### src/rtl/pc_fetch_stage.sv
// pc_fetch_stage
//   Instruction-fetch stage. This block holds the architectural PC and drives
//   the instruction-ROM address from it. It registers the fetched instruction
//   into the IF/ID pipeline register.
//
//   Priority on each rising edge is redirect > stall > advance. A redirect
//   loads a word-aligned target and inserts one nop bubble into IF/ID. It also
//   flags a misaligned target with a one-cycle misalign_err pulse.
//
//   Optional feature (macro PERF_CNT_EN): adds two 32-bit performance
//   counters.
//
// Parameters
//   RESET_PC         PC value loaded on reset
//
// Ports
//   clk              clock, all state on rising edge
//   rst_n            asynchronous active-low reset
//   stall            hold PC and IF/ID
//   redirect         taken jump/branch from EX; wins over stall
//   redirect_target  target from the next-PC unit
//   inst_rdata       combinational IROM data for inst_addr
//   inst_addr        IROM address (= pc)
//   pc               current fetch PC
//   if_id_pc         PC of the instruction in IF/ID
//   if_id_pc4        if_id_pc + 4
//   if_id_inst       instruction in IF/ID
//   if_id_valid      IF/ID holds a real instruction (0 = bubble)
//   misalign_err     one-cycle pulse when redirect_target[1:0] != 0
//   perf_fetch_cnt   (PERF_CNT_EN) edges that loaded a valid instruction
//   perf_bubble_cnt  (PERF_CNT_EN) edges that loaded a redirect bubble
module pc_fetch_stage #(
  parameter logic [31:0] RESET_PC = 32'h0000_0000
) (
  input  logic        clk,
  input  logic        rst_n,
  input  logic        stall,
  input  logic        redirect,
  input  logic [31:0] redirect_target,
  input  logic [31:0] inst_rdata,
  output logic [31:0] inst_addr,
  output logic [31:0] pc,
  output logic [31:0] if_id_pc,
  output logic [31:0] if_id_pc4,
  output logic [31:0] if_id_inst,
  output logic        if_id_valid,
  output logic        misalign_err
`ifdef PERF_CNT_EN
  ,
  output logic [31:0] perf_fetch_cnt,
  output logic [31:0] perf_bubble_cnt
`endif
);

  localparam logic [31:0] NOP_INST = 32'h0000_0013;

  logic [31:0] pc_plus4;
  logic        advance;

  assign pc_plus4  = pc + 32'd4;
  assign advance   = !redirect && !stall;
  // IROM address comes straight from the PC register, so stall and redirect
  // never reach it combinationally.
  assign inst_addr = pc;

  always_ff @(posedge clk or negedge rst_n) begin
    if (!rst_n) begin
      pc           <= RESET_PC;
      if_id_pc     <= '0;
      if_id_pc4    <= '0;
      if_id_inst   <= '0;
      if_id_valid  <= 1'b0;
      misalign_err <= 1'b0;
    end else begin
      misalign_err <= 1'b0;
      if (redirect) begin
        // The branch in EX is older than any stalled op, so redirect ignores stall.
        pc           <= {redirect_target[31:2], 2'b00};
        if_id_pc     <= '0;
        if_id_pc4    <= '0;
        if_id_inst   <= NOP_INST;
        if_id_valid  <= 1'b0;
        misalign_err <= |redirect_target[1:0];
      end else if (advance) begin
        pc           <= pc_plus4;
        if_id_pc     <= pc;
        if_id_pc4    <= pc_plus4;
        if_id_inst   <= inst_rdata;
        if_id_valid  <= 1'b1;
      end
    end
  end

`ifdef PERF_CNT_EN
  always_ff @(posedge clk or negedge rst_n) begin
    if (!rst_n) begin
      perf_fetch_cnt  <= '0;
      perf_bubble_cnt <= '0;
    end else begin
      if (redirect) begin
        perf_bubble_cnt <= perf_bubble_cnt + 32'd1;
      end else if (advance) begin
        perf_fetch_cnt <= perf_fetch_cnt + 32'd1;
      end
    end
  end
`endif

endmodule
### config.mk
export PLATFORM = asap7
export DESIGN_NAME = pc_fetch_stage
export DESIGN_NICKNAME = d
export VERILOG_FILES = /design/src/rtl/pc_fetch_stage.sv
export SDC_FILE = /design/constraint.sdc
export NUM_CORES = 1
export LEC_CHECK = 0
export ABC_CLOCK_PERIOD_IN_PS = 1385
export BUFFER_PORTS_ARGS = -buffer_cell BUFx2_ASAP7_75t_R
export CAP_MARGIN = 5
export CORE_MARGIN = 0.5
export CORE_UTILIZATION = 35
export CORNER = WC
export CTS_CLUSTER_DIAMETER = 50
export CTS_CLUSTER_SIZE = 10
export DETAILED_ROUTE_END_ITERATION = 8
export PLACE_DENSITY = 0.58
export RECOVER_POWER = 25
export SYNTH_ARGS = -nofsm -noshare
export SYNTH_HDL_FRONTEND = slang
export SYNTH_SLANG_ARGS = --single-unit
### constraint.sdc
# times in ps, capacitances in fF
create_clock -name clk -period 1385 [get_ports clk]
set_input_delay 69.25 -clock clk [delete_from_list [all_inputs] [get_ports clk]]
set_output_delay 69.25 -clock clk [all_outputs]
set_load 0.5 [all_outputs]
==> results of run 1 <==
## layer usage
metal | GRT usage (%) | wire length (um) | part of all wire (%) | vias up
M5 | 2.681 | 89 | 3.8 | 0
M7 | 0 | 0 | 0 | -
M4 | 3.128 | 191 | 8.2 | 143
M1 | - | - | - | 2807
M6 | 0 | 0 | 0 | 0
M2 | 21.50 | 945 | 41 | 4114
M3 | 16.87 | 1098 | 47 | 492
## worst reg2reg max path, stage by stage, from the launching register on
cell and delay (ps):
DFFASRHQNx1_ASAP7_75t_R 123, OR5x1_ASAP7_75t_R 109, OR4x1_ASAP7_75t_R 141, OR5x1_ASAP7_75t_R 123, XNOR2x1_ASAP7_75t_R 46, AO22x2_ASAP7_75t_R 42
## registers in the layout, summed over array words and instances, names as in the netlist
signal / count
inst_addr: 30
misalign_err: 1
if_id_pc: 31
if_id_valid: 1
if_id_inst: 32
if_id_pc4: 30
## how the worst min path moves through the flow
stage,cells past startpoint,end,start
CTS,3,inst_addr[4]$_DFFE_PN0P_,redirect_target[4]
global placement,1,if_id_pc4[27]$_DFFE_PN0P_,if_id_pc4[27]$_DFFE_PN0P_
global route,3,inst_addr[10]$_DFFE_PN0P_,redirect_target[10]
finish,3,inst_addr[10]$_DFFE_PN0P_,redirect_target[10]
detailed placement,1,if_id_pc4[27]$_DFFE_PN0P_,if_id_pc4[27]$_DFFE_PN0P_
floorplan,0,if_id_inst[0]$_DFFE_PN0P_,rst_n
## report_power, final
part | switching [uW] | leakage, uW | internal, uW | total (uW)
Combinational | 20.2 | 0.865 | 22.6 | 43.6
Sequential | 5.21 | 0.269 | 66.5 | 71.9
Clock | 36.9 | 0.101 | 51.5 | 88.5
Total | 62.3 | 1.23 | 141 | 204
## timing repair
item | CTS | global route
setup buffers | 0 | 0
hold endpoints to repair | 91 | 27
hold buffers | 41 | 27
## cells in the final DEF (no fill, tap or decap), types with 14 or more instances in the layout
cell type,instances
OR4x1_ASAP7_75t_R,14
AND2x2_ASAP7_75t_R,74
NAND2x1_ASAP7_75t_R,42
BUFx2_ASAP7_75t_R,296
BUFx10_ASAP7_75t_R,18
INVx1_ASAP7_75t_R,127
AO21x1_ASAP7_75t_R,69
OR3x1_ASAP7_75t_R,17
TIEHIx1_ASAP7_75t_R,125
OA211x2_ASAP7_75t_R,33
DFFASRHQNx1_ASAP7_75t_R,125
## layout make-up
| cell class | instances | share of cell area (%) |
|---|---|---|
| clock buffers | 21 | 3.288 |
| clock inverters | 11 | 0.7900 |
| inverters | 129 | 4.519 |
| multi-input cells | 358 | 28.94 |
| flip-flops and latches | 125 | 37.76 |
| well taps | 122 | 2.835 |
| tie cells | 129 | 4.496 |
| repair buffers | 298 | 17.38 |
## logic make-up (layout without fill, tap and decap cells)
kind of cell / count (synthesis) / in the layout / share of synthesized area (%)
compound gates: 155 / 155 / 17.01
xor+xnor: 16 / 16 / 2.627
buf+inv: 248 / 459 / 14.69
flops: 125 / 125 / 48.24
other cells: 2 / 129 / 0.08906
simple gates: 187 / 187 / 17.34
## per-stage QoR
stage,total power (uW),instance area (um2)
6_report,204.1,125.5
3_5_place_dp,114.2,115.5
5_1_grt,211.5,125.5
3_3_place_gp,114.1,115.5
2_1_floorplan,101.8,103.8
4_1_cts,204.4,123.7
==> summary by stage, run 1 <==
Setup path
The endpoint of the lowest-slack register-to-register path is if_id_pc4[31]$_DFFE_PN0P_. The endpoint arrival time on the critical path is 681 ps. The required time of the critical path is 1466 ps. In this design, the largest share of critical-path delay is due to buffers and inverters. The cell with the most instances on the worst path is BUFx2_ASAP7_75t_R. In this run the worst path has a maximum fanout of 48. The start point of the critical path is redirect. The critical path's largest stage delay is 243 ps. STA classifies the critical path startpoint as an input pin. In this run the critical register-to-register path is launched from inst_addr[5]$_DFFE_PN0P_.

In this run the number of cells on the critical path is 5. The critical path goes through BUFx2 -> INVx1 -> BUFx2 -> AND4x1 -> AO21x1. The slowest cell on the critical path is INVx1_ASAP7_75t_R. The critical path in this run is classified as in2reg.

The worst setup path is captured at a flop. Together, buffers and inverters on the worst path number 3. The count of cells along the worst register-to-register path is 5. The capture point of the worst path is if_id_pc4[16]$_DFFE_PN0P_.

The setup slack on the worst flop-to-flop path is 789 ps.

Cells and area
The count of fill cells added during filler insertion is 1,542. The number of standard cells in the final layout excluding fillers is 1,193. In the final layout, the share of cells above drive strength 1 is 43.70%. The area taken by multi-input logic gates is 36.32 um2. The flip-flop and latch area is 47.39 um2. The growth of design area from synthesis to finish is 27.77%. At the end of the flow, the number of nets in the layout was 1,126. The repair_antennas step left the layout with diodes totalling 0. Once layout is complete, the utilization of the core stands at 45.67%.

Floorplanning
230 I/O pins were placed. The width of the die is 17.75 um. The die footprint is 315.1 um2.

After floorplanning, the core was sized to cover 274.8 um2. The effective utilization at floorplan is 35.74%. Row generation in the floorplan step produced 61 rows.

The floorplan step set the die height to 17.75 um.

Timing
The number of failing hold endpoints at the final stage is 0. The count of endpoints failing setup in the final report is 0. The clock arrives with 7.649 ps of skew.

Setup repair after global routing left no endpoint under its margin. The worst-case headroom to the max-slew limit is -60.21%. The final-layout worst hold slack is 6.549 ps. The worst-case setup margin in the final layout is 785.7 ps. The count of final max-slew check failures is 177.

At the pin with the least slew margin, the transition time is 512.7 ps. The minimum clock period after layout is 599.3 ps. The highest attainable clock frequency is 1.669 GHz. The final cycle utilization of the critical path is 43.27%.

Summed over all failing endpoints, the final setup total negative slack is 0 ps.

Synthesis
After synthesis, the share of flip-flops with an asynchronous set or reset is 100.0%. By area the synthesized netlist is led by DFFASRHQNx1_ASAP7_75t_R 48%, BUFx2_ASAP7_75t_R 8.6%, AND2x2_ASAP7_75t_R 6.6%, AO21x1_ASAP7_75t_R 6.1%, INVx1_ASAP7_75t_R 5.7%. The cell count after synthesis is 733.

The per-instance average area after synthesis is 0.1340 um2. The top cell type by area accounts for 48.24% of the synthesized area. The share of the yosys chip area belonging to registers is 48.24%.

The post-synthesis cell type with the largest combined area is DFFASRHQNx1_ASAP7_75t_R. The netlist uses 33 different library cells. The most numerous cell in the Yosys netlist is INVx1_ASAP7_75t_R. In the synthesized netlist the dominant register cell turns out to be DFFASRHQNx1_ASAP7_75t_R. Sorting the synthesized cells by how often they occur yields 128 x INVx1_ASAP7_75t_R, 125 x DFFASRHQNx1_ASAP7_75t_R, 116 x BUFx2_ASAP7_75t_R, 74 x AND2x2_ASAP7_75t_R, 69 x AO21x1_ASAP7_75t_R. The mapped netlist covers 98.23 um2. For this run, the number of Yosys warnings is 1. The flip-flop and latch count after synthesis is 125.

Drt
The count of nets left with antenna violations once routing finished came out at 0. The number of design rule violations left after detail routing is 0. After detailed routing, the number of vias per cell comes to 6.334. The DRC marker count from the first detailed-route iteration is 194. The detailed router placed 7,556 vias in this run. The first-pass detailed-route iteration total is 4.

The mean routed wirelength per cell is 1.948 um. The final layout contains routed wiring with a total length of 2.324 mm.

Clocking
The maximum clock path buffer count is 2. Clock latency on the worst-skew pair, taken at its later pin, is 123 ps. The CTS tree is done. The clock buffer count from CTS is 17. Clock tree synthesis selected as its root buffer the cell BUFx4_ASAP7_75t_R. The clock transition at the register clock pins on the worst setup and hold paths after CTS is 22 ps.

The number of cells upsized or downsized after cts is 0. In this run the number of H-tree levels came out at 4. The count of clock tree sinks is 125.

Power and ir drop
The power density relative to cell area is 1626 nW/um2. The worst voltage drop across the vdd grid is 662.1 uV. The leakage power of the design is 1.235 uW.

GRT
The number of global-route vias before repair came to 6,956. The largest net degree at the start of global routing is 74. The total global-route track usage is 8.936%. The first global-routing pass estimated 3.590 mm of wire.

After global routing the overflow that remains totals 0.

Outcome
The checks that failed: slew limit. The flow ran to the end, but the final reports show violations.

Placement
The number of placed instances, taps included, is 1,093. Routability-driven placement finished with a final weighted congestion of 0.5532. Summed over all nets, the half-perimeter wirelength after detailed placement is 1.627 mm.

The post-place setup slack is 793.9 ps. The quantity of I/O buffers inserted on ports is 225.

Worst hold path
The min-delay analysis places its worst path in the category in2reg.

Job
The max-cap violation count is 0.
No activity file was read; power rests on OpenSTA's default activity.
==> inputs of run 2 (changes only) <==
--- a/config.mk
+++ b/config.mk
@@ -5,7 +5,8 @@
 export SDC_FILE = /design/constraint.sdc
 export NUM_CORES = 1
 export LEC_CHECK = 0
-export ABC_CLOCK_PERIOD_IN_PS = 1385
+export ABC_AREA = 1
+export ABC_CLOCK_PERIOD_IN_PS = 570
 export BUFFER_PORTS_ARGS = -buffer_cell BUFx2_ASAP7_75t_R
 export CAP_MARGIN = 5
 export CORE_MARGIN = 0.5
==> constraint.sdc (replaced) <==
# times in ps, capacitances in fF
create_clock -name clk -period 570 [get_ports clk]
set_input_delay 28.5 -clock clk [delete_from_list [all_inputs] [get_ports clk]]
set_output_delay 28.5 -clock clk [all_outputs]
set_load 0.5 [all_outputs]
==> run 2 against run 1 <==
The run still ends with slew limit unresolved. Non-clock buffer count is 129 higher. Global-route usage is 0.51 points higher. Clock-buffer cell count is 4 higher. Clock skew is 0.68 ps higher. Core utilization is 5.1 points higher. Cell area is 6.2% higher. Power is 150% higher. Combinational power grew to 2.6 times the previous value. Worst setup slack worse by 630 ps. Worst hold slack worse by 2.1 ps. Sequential power is 140% higher. First-iteration DRC count is 42% lower. Critical path type is now reg2reg. Highest routed layer unchanged.
==> summary by stage, run 2 <==
GRT
The first-pass GRT wire length is 3.659 mm (+1.9%). The largest net degree at the start of global routing is 75 (+1.4%). The number of global-route vias before repair is 7,482 (+7.6%). The total global-route track usage is 9.450% (+0.51 points). The global-route congestion overflow total is 0 (unchanged).

Floorplanning
The effective utilization at floorplan is 35.23% (-0.51 points). The number of top-level pins came to 230 (unchanged). The total number of placement rows was 60 (-1.6%).

The die footprint is 297.6 um2 (-5.6%). The die outline height is 17.25 um (-2.8%). The area of the core region is 262.4 um2 (-4.5%). The width of the die is 17.25 um (-2.8%).

Cells and area
Leaving out fill and tap cells, the most frequent cells in the layout are 425 x BUFx2_ASAP7_75t_R, 132 x INVx1_ASAP7_75t_R, 125 x DFFASRHQNx1_ASAP7_75t_R, 125 x TIEHIx1_ASAP7_75t_R, 60 x AO22x1_ASAP7_75t_R. The growth of design area from synthesis to finish is 44.19%. In the final layout, the registers with the most flip-flops are if_id_inst (32), if_id_pc (31).

The share of the core filled with cells in the final layout is 50.79% (+5.1 points). The flip-flop count of the largest register, all copies and words added was 32 (unchanged). The share of post-route cells with drive strength above 1 came to 43.47% (-0.23 points). The count of inserted antenna diode cells is 0 (unchanged). The number of nets in the finished design is 1,203 (+6.8%). Counting flops per register, the top entry is if_id_inst. Leaving out fill and tap cells, the most frequent cell in the layout is BUFx2_ASAP7_75t_R.

Synthesis
The total number of yosys warnings came to 1 (unchanged). The cell count after synthesis is 626 (-15%). Counting instances in the post-synthesis netlist gives the leading cell types as 133 x INVx1_ASAP7_75t_R, 125 x DFFASRHQNx1_ASAP7_75t_R, 63 x BUFx2_ASAP7_75t_R, 60 x AO22x1_ASAP7_75t_R, 43 x NOR2x1_ASAP7_75t_R. The per-instance average area after synthesis is 0.1477 um2 (+10%). The fraction of post-synthesis cell area in the top cell type by area is 51.25% (+3.0 points).

The number of distinct library cell variants in the gate-level netlist after synthesis is 29 (-12%). The fraction of registers with async set or reset after synthesis was 100.0% (unchanged). The flip-flop and latch count after synthesis is 125 (unchanged).

The predominant post-synthesis flop cell is DFFASRHQNx1_ASAP7_75t_R. Summed over all instances, the cell type with the most area after synthesis is DFFASRHQNx1_ASAP7_75t_R. Ranked by total cell area, the synthesized netlist is headed by DFFASRHQNx1_ASAP7_75t_R 51%, AO22x1_ASAP7_75t_R 8.5%, INVx1_ASAP7_75t_R 6.3%, BUFx2_ASAP7_75t_R 5.0%, OAI21x1_ASAP7_75t_R 4.7%.

In the post-synthesis netlist, the cell with the most instances is INVx1_ASAP7_75t_R. The netlist area before placement is 92.45 um2 (-5.9%). The share of the yosys chip area belonging to registers is 51.25% (+3.0 points).

Timing
Static timing analysis puts the maximum clock frequency at 2.419 GHz. The count of endpoints failing setup in the final report came to 0 (unchanged). Setup repair after global routing left no endpoint under its margin. The number of failing hold endpoints at the final stage is 0 (unchanged). The minimum clock period after layout is 413.3 ps. The worst-case headroom to the max-slew limit is -27.41% (+33 points). The total negative slack for setup checks came to 0 ps (unchanged). The count of final max-slew check failures came to 57 (-68%).

The post-route clock skew is 8.329 ps (+0.6799 ps). The final-layout worst hold slack is 4.463 ps (-2.086 ps). The actual transition at the worst max-transition pin is 407.7 ps (-105.0 ps).

The final cycle utilization of the critical path is 72.51%. The worst-case setup margin in the final layout came to 156.7 ps (-629.0 ps).

Drt
The length of routed M3 wiring was 1.105 mm (+0.64%). The mean routed wirelength per cell is 1.808 um (-7.2%). The DRC marker count from the first detailed-route iteration was 113 (-42%). The sum of routed wire length over all layers came to 2.293 mm (-1.3%). The first-pass detailed-route iteration total is 3 (-1). The vias after detailed routing came to 7,651 (+1.3%). The number of nets with antenna violations after detailed routing came to 0 (unchanged). The average via count per standard cell came to 6.034 (-4.7%). The total length of routed M4 wires is 181 um (-5.2%). The routed length on M2 is 919 um (-2.8%). The number of design rule violations left after detail routing is 0 (unchanged).

Power and ir drop
The power density relative to cell area was 3756 nW/um2 (+130%). The leakage power of the design was 1.289 uW (+4.4%). The worst voltage drop across the vdd grid was 1671 uV (+150%).

Setup path
The required time of the critical path is 650 ps (-816 ps). The setup slack on the worst flop-to-flop path is 157 ps (-632 ps). The endpoint arrival time on the critical path is 494 ps (-187 ps). The critical path class is reg2reg. Traced cell by cell, the critical path runs through NOR2x2 -> NAND2x2 -> NOR2x2 -> NAND2x2 -> XOR2x2 -> OAI22x1. The critical path's largest stage delay was 113 ps (-130 ps). The largest fanout of any net on the critical path is 6 (-88%). The endpoint of the lowest-slack register-to-register path is if_id_pc4[18]$_DFFE_PN0P_.

The slowest stage of the critical path is the DFFASRHQNx1_ASAP7_75t_R cell. STA classifies the critical path endpoint as a flop. The count of cells along the worst register-to-register path came to 6 (+1). The launching element type of the critical path is a flop. The startpoint identified for the worst register-to-register timing path is inst_addr[2]$_DFFE_PN0P_.

Job
The max-cap violation count is 0 (unchanged).

Clocking
The clock transition at the register clock pins on the worst setup and hold paths after CTS is 23 ps (about the same). The count of clock tree sinks is 125 (unchanged). The CTS tree is done. The maximum clock path buffer count is 2 (unchanged).

The root buffer cell is BUFx4_ASAP7_75t_R. The clock network latency to the later pin of the worst-skew pair was 123 ps (about the same). The clock buffer count from CTS was 17 (unchanged). The deepest level of the CTS H-tree is 4 (unchanged).

Placement
The post-place setup slack is 160.4 ps (-633.5 ps). The placer's final routability congestion estimate is 0.5642 (+2.0%). The HPWL after detailed placement is 1.579 mm (-3.0%). The quantity of I/O buffers inserted on ports is 225 (unchanged).

Worst hold path
The critical hold path startpoint is redirect_target[5]. In this run the worst hold path is classified as in2reg. The worst hold path terminates at inst_addr[5]$_DFFE_PN0P_.

The worst hold path depth is 4 (+1).

Outcome
The checks that failed: slew limit. The run finished, with violations left.
==> run 2: cell count changes after synthesis, moves of 13 or more <==
cell                 delta
OR3x1_ASAP7_75t_R      -14
AND2x2_ASAP7_75t_R     -65
BUFx2_ASAP7_75t_R      -53
AO22x1_ASAP7_75t_R     +49
XNOR2x2_ASAP7_75t_R    -13
OR4x1_ASAP7_75t_R      -14
AOI22x1_ASAP7_75t_R    +23
AO21x1_ASAP7_75t_R     -54
OAI22x1_ASAP7_75t_R    +13
OA211x2_ASAP7_75t_R    -33
OAI21x1_ASAP7_75t_R    +25
NOR2x1_ASAP7_75t_R     +36
==> run 2: stage by stage <==
stage	area, um2	power (uW)	cells
after floorplan	98.01	232.2	753
after global placement	114.0	268.1	1041
after detailed placement	114.0	268.3	1041
after CTS	133.4	504.0	1267
after global routing	133.3	518.7	1268
final	133.3	500.6	1268
==> run 2: kinds of logic after synthesis <==
family | after synthesis | synth area share, %
AO/OA/AOI/OAI | 166 | 22.77
XOR/XNOR | 10 | 1.735
buffers and inverters | 201 | 11.61
flip-flops | 125 | 51.25
other | 2 | 0.09462
AND/OR/NAND/NOR | 122 | 12.54
==> run 2: layer usage <==
layer | track usage, % | share of wire, % | up-vias
M2 | 22.29 | 40 | 4200
M5 | 2.946 | 3.8 | 0
M4 | 2.735 | 7.9 | 137
M6 | 0 | 0 | 0
M3 | 18.55 | 48 | 444
M1 | - | - | 2870
M7 | 0 | 0 | -
==> run 2: how the worst max path moves through the flow <==
stage,from,endpoint,slack (ps),depth (start not counted)
after floorplan,inst_addr[2]$_DFFE_PN0P_,if_id_pc4[30]$_DFFE_PN0P_,191,8
after CTS,inst_addr[2]$_DFFE_PN0P_,inst_addr[24]$_DFFE_PN0P_,157,6
final,inst_addr[2]$_DFFE_PN0P_,if_id_pc4[18]$_DFFE_PN0P_,157,6
after detailed placement,inst_addr[2]$_DFFE_PN0P_,inst_addr[24]$_DFFE_PN0P_,160,6
after global routing,inst_addr[6]$_DFFE_PN0P_,inst_addr[17]$_DFFE_PN0P_,143,7
after global placement,inst_addr[2]$_DFFE_PN0P_,inst_addr[24]$_DFFE_PN0P_,167,6
==> run 2: what timing repair did <==
item	in CTS	in global routing
setup buffers	0	0
endpoints found under the hold margin	122	1
endpoints found under the setup margin	0	0
hold buffers	194	1
==> run 2: power breakdown <==
part	switching (uW)	total [uW]	leakage, uW	internal, uW
combinational	58.4	115	0.924	55.5
clock	84.5	216	0.102	132
sequential	10.2	170	0.264	159
==> run 2: cell type report <==
class / count / area [um2]
Tie cell: 129 / 5.642
Fill cell: 1503 / 129.1
Inverter: 137 / 6.065
Tap cell: 120 / 3.499
Sequential cell: 125 / 47.39
Clock buffer: 25 / 4.549
Timing Repair Buffer: 427 / 31.30
Clock inverter: 7 / 0.6124
Multi-Input combinational cell: 298 / 34.25
==> run 2: worst max-delay path, delay by kind of cell, from the launching register on <==
family                    cells  cell delay [ps]
and+or+nand+nor               4              182
DFF                           1              113
xor gates and xnor gates      1               51
AOI/OAI and AO/OA             1               21
==> inputs of run 3 (changes only) <==
--- a/config.mk
+++ b/config.mk
@@ -6,7 +6,7 @@
 export NUM_CORES = 1
 export LEC_CHECK = 0
 export ABC_AREA = 1
-export ABC_CLOCK_PERIOD_IN_PS = 570
+export ABC_CLOCK_PERIOD_IN_PS = 402
 export BUFFER_PORTS_ARGS = -buffer_cell BUFx2_ASAP7_75t_R
 export CAP_MARGIN = 5
 export CORE_MARGIN = 0.5
==> constraint.sdc (replaced) <==
# times in ps, capacitances in fF
create_clock -name clk -period 402 [get_ports clk]
set_input_delay 20.1 -clock clk [delete_from_list [all_inputs] [get_ports clk]]
set_output_delay 20.1 -clock clk [all_outputs]
set_load 0.5 [all_outputs]
==> run 3 against run 2 <==
The flow now finishes without violations. Global-route usage hardly changed. Worst setup slack worse by 150 ps. Sequential cell count stayed put. Clock-buffer cell count is 4 higher. Critical endpoint is now inst_addr[24]$_DFFE_PN0P_. Maximum frequency is 4.3% higher. Critical path depth stayed put. Cell area is 2.6% higher. Critical path type unchanged. Register-to-register slack worse by 150 ps. First-iteration DRC count is 4.4% higher. Largest cell class unchanged.
==> summary by stage, run 3 (synthesis results as in run 2) <==
Outcome
The flow ran to the end, and the final reports show no timing, DRC or antenna violations.

Timing
The count of final max-slew check failures was 0 (-100%). The number of failing hold endpoints at the final stage is 0 (unchanged). The final-layout worst hold slack is 1.365 ps (-3.098 ps). The actual transition at the worst max-transition pin came to 316.2 ps (-91.55 ps). The final cycle utilization of the critical path is 98.58% (+26 points). The count of endpoints failing setup in the final report came to 0 (unchanged). The highest attainable clock frequency was 2.524 GHz (+4.3%). The post-route clock skew was 7.970 ps (-0.3590 ps). Setup repair after global routing could not meet its margin everywhere.

The total negative slack for setup checks is 0 ps (unchanged). The worst-case headroom to the max-slew limit is 1.201% (+29 points). The minimum clock period after layout is 396.3 ps (-17.06 ps).

GRT
The number of global-route vias before repair is 7,506 (+0.32%). The largest net degree at the start of global routing is 49 (-35%). The global-route congestion overflow total is 0 (unchanged).

The total global-route track usage was 9.466% (+0.016 points). The first-pass GRT wire length was 3.671 mm (+0.33%).

Clocking
The root buffer cell is BUFx4_ASAP7_75t_R. The deepest level of the CTS H-tree was 4 (unchanged). The maximum clock path buffer count is 2 (unchanged). The clock network latency to the later pin of the worst-skew pair came to 123 ps (about the same). The clock buffer count from CTS came to 17 (unchanged). The count of clock tree sinks is 125 (unchanged). The clock transition at the register clock pins on the worst setup and hold paths after CTS is 22 ps (about the same). TritonCTS built the clock tree.

Setup path
The setup slack on the worst flop-to-flop path is 6 ps (-151 ps). In this design, the largest share of critical-path delay is due to simple AND/OR/NAND/NOR gates. The count of cells along the worst register-to-register path came to 6 (unchanged). The worst setup path is captured at a flop. The critical register-to-register path startpoint is inst_addr[3]$_DFFE_PN0P_. The required time of the critical path is 486 ps (-164 ps). The signal on the critical path passes through NOR2x2 -> NAND2x2 -> NOR2x1 -> NAND3x1 -> XOR2x2 -> OAI21x1. The critical path's largest stage delay is 108 ps (-6 ps). The endpoint of the lowest-slack register-to-register path is inst_addr[24]$_DFFE_PN0P_. The critical path in this run is classified as reg2reg.

The largest fanout of any net on the critical path came to 5 (-1). The sum of buffers and inverters on the critical path is 0 (unchanged). The endpoint arrival time on the critical path is 480 ps (-13 ps). For this design, the slowest cell found on the critical path is DFFASRHQNx1_ASAP7_75t_R. The launching element type of the critical path is a flop.

Power and ir drop
The clock share of power is 43.3% (about the same). The logic gate share of total power is 23.6% (+0.7 points). The net load switching power is 213.0 uW (+39%).

The power density relative to cell area is 5303 nW/um2 (+41%). The portion of total power attributed to sequential cells is 33.1% (-0.8 points). The net switching share of the total power was 29.36% (-1.2 points). The total internal power came to 510.9 uW (+48%). The leakage power of the design is 1.344 uW (+4.2%). The worst voltage drop across the vdd grid is 2615 uV (+57%).

Placement
The quantity of I/O buffers inserted on ports is 225 (unchanged). The post-placement cell area is 115.4 um2 (+1.2%). The HPWL after detailed placement is 1.611 mm (+2.0%). The placer's final routability congestion estimate is 0.5800 (+2.8%).

Worst hold path
The worst hold path depth is 6 (+2). The worst-case hold path end point is inst_addr[30]$_DFFE_PN0P_. The critical hold path startpoint is redirect_target[30]. The class of the tightest hold or removal check is in2reg.

Cells and area
The register with the most flip-flops in the final layout is if_id_inst. The largest registers in the layout are if_id_inst (32), if_id_pc (31). Relative to the synthesized area, the layout overhead comes to 47.93%.

The count of inserted antenna diode cells is 0 (unchanged). The top cell types in the final layout, fill and taps aside, are 469 x BUFx2_ASAP7_75t_R, 132 x INVx1_ASAP7_75t_R, 125 x DFFASRHQNx1_ASAP7_75t_R, 125 x TIEHIx1_ASAP7_75t_R, 60 x AO22x1_ASAP7_75t_R. The summed area of non-filler cells in the final layout is 136.8 um2 (+2.6%). Leaving out fill and tap cells, the most frequent cell in the layout is BUFx2_ASAP7_75t_R. The area taken by multi-input logic gates is 34.42 um2 (+0.51%).

The number of nets in the finished design came to 1,246 (+3.6%). The flip-flop count of the largest register, all copies and words added was 32 (unchanged). The count of fill cells added during filler insertion is 1,430 (-4.9%).

The share of post-route cells with drive strength above 1 is 45.76% (+2.3 points). The flip-flop and latch area is 47.39 um2 (unchanged).

Floorplanning
The total number of placement rows was 60 (unchanged). The width of the die is 17.25 um (unchanged). The area of the core region is 262.4 um2 (unchanged). The die outline height was 17.25 um (unchanged). The number of top-level pins came to 230 (unchanged).

The die footprint is 297.6 um2 (unchanged). The effective utilization at floorplan is 35.23% (unchanged).

Drt
The average via count per standard cell came to 5.983 (-0.84%). The DRC marker count from the first detailed-route iteration is 118 (+4.4%). The first-pass detailed-route iteration total is 4 (+1). The total length of routed M4 wires is 204 um (+13%). The length of routed M3 wiring came to 1.092 mm (-1.2%). The sum of routed wire length over all layers is 2.293 mm (unchanged).

The vias after detailed routing is 7,844 (+2.5%). The mean routed wirelength per cell came to 1.749 um (-3.3%). The number of nets with antenna violations after detailed routing is 0 (unchanged). The number of design rule violations left after detail routing came to 0 (unchanged).

The routed length on M2 came to 913 um (-0.65%).

Job
The max-cap violation count came to 0 (unchanged).
## run 3: power by group through the flow
stage | logic [uW] | clock network (uW) | registers (uW)
global route | 182 | 328 | 241
finish | 171 | 314 | 240
detailed placement | 140 | 0 | 244
CTS | 171 | 318 | 240
global placement | 140 | 0 | 243
floorplan | 86.6 | 0 | 242
## run 3: worst max path at each step
stage | start | to | depth (start not counted)
finish | inst_addr[3]$_DFFE_PN0P_ | inst_addr[24]$_DFFE_PN0P_ | 6
global route | inst_addr[3]$_DFFE_PN0P_ | inst_addr[24]$_DFFE_PN0P_ | 6
CTS | inst_addr[3]$_DFFE_PN0P_ | if_id_pc4[26]$_DFFE_PN0P_ | 6
detailed placement | inst_addr[3]$_DFFE_PN0P_ | inst_addr[26]$_DFFE_PN0P_ | 6
global placement | inst_addr[3]$_DFFE_PN0P_ | if_id_pc4[24]$_DFFE_PN0P_ | 6
floorplan | inst_addr[2]$_DFFE_PN0P_ | if_id_pc4[30]$_DFFE_PN0P_ | 8
## run 3: routing by layer
metal,part of all wire [%],up-vias,global-route usage (%)
M1,-,2956,-
M2,40,4246,22.42
M3,48,505,18.73
M4,8.9,137,2.918
M5,3.6,0,2.460
M6,0,0,0
M7,0,-,0
## run 3: timing repair
action / in CTS / in global routing
setup buffers: 0 / 5
setup endpoints to repair: 0 / 18
hold endpoints to repair: 127 / 2
hold buffers: 214 / 2
## run 3: area by class of cell
class,count,area share [%]
clock buffers,29,3.710
clock inverters,3,0.1599
inverters,137,4.446
multi-input cells,298,25.17
flip-flops and latches,125,34.65
well taps,120,2.559
tie cells,129,4.126
repair buffers,470,25.18
## run 3: worst min-delay path, delay by kind of cell
kind / cells / cell delay, ps
AO/OA/AOI/OAI: 2 / 23
buffers and inverters: 4 / 103
## run 3: per-stage QoR
step / std cells / total power (uW) / setup WS, ps / util (%)
global route: 1311 / 751.2 / -9.493 / 52.11
detailed placement: 1059 / 383.4 / 5.358 / 43.96
finish: 1311 / 725.3 / 5.727 / 52.11
CTS: 1305 / 728.2 / 0.5440 / 51.95
floorplan: 753 / 328.9 / 23.45 / -
global placement: 1059 / 383.2 / 12.51 / 43.96
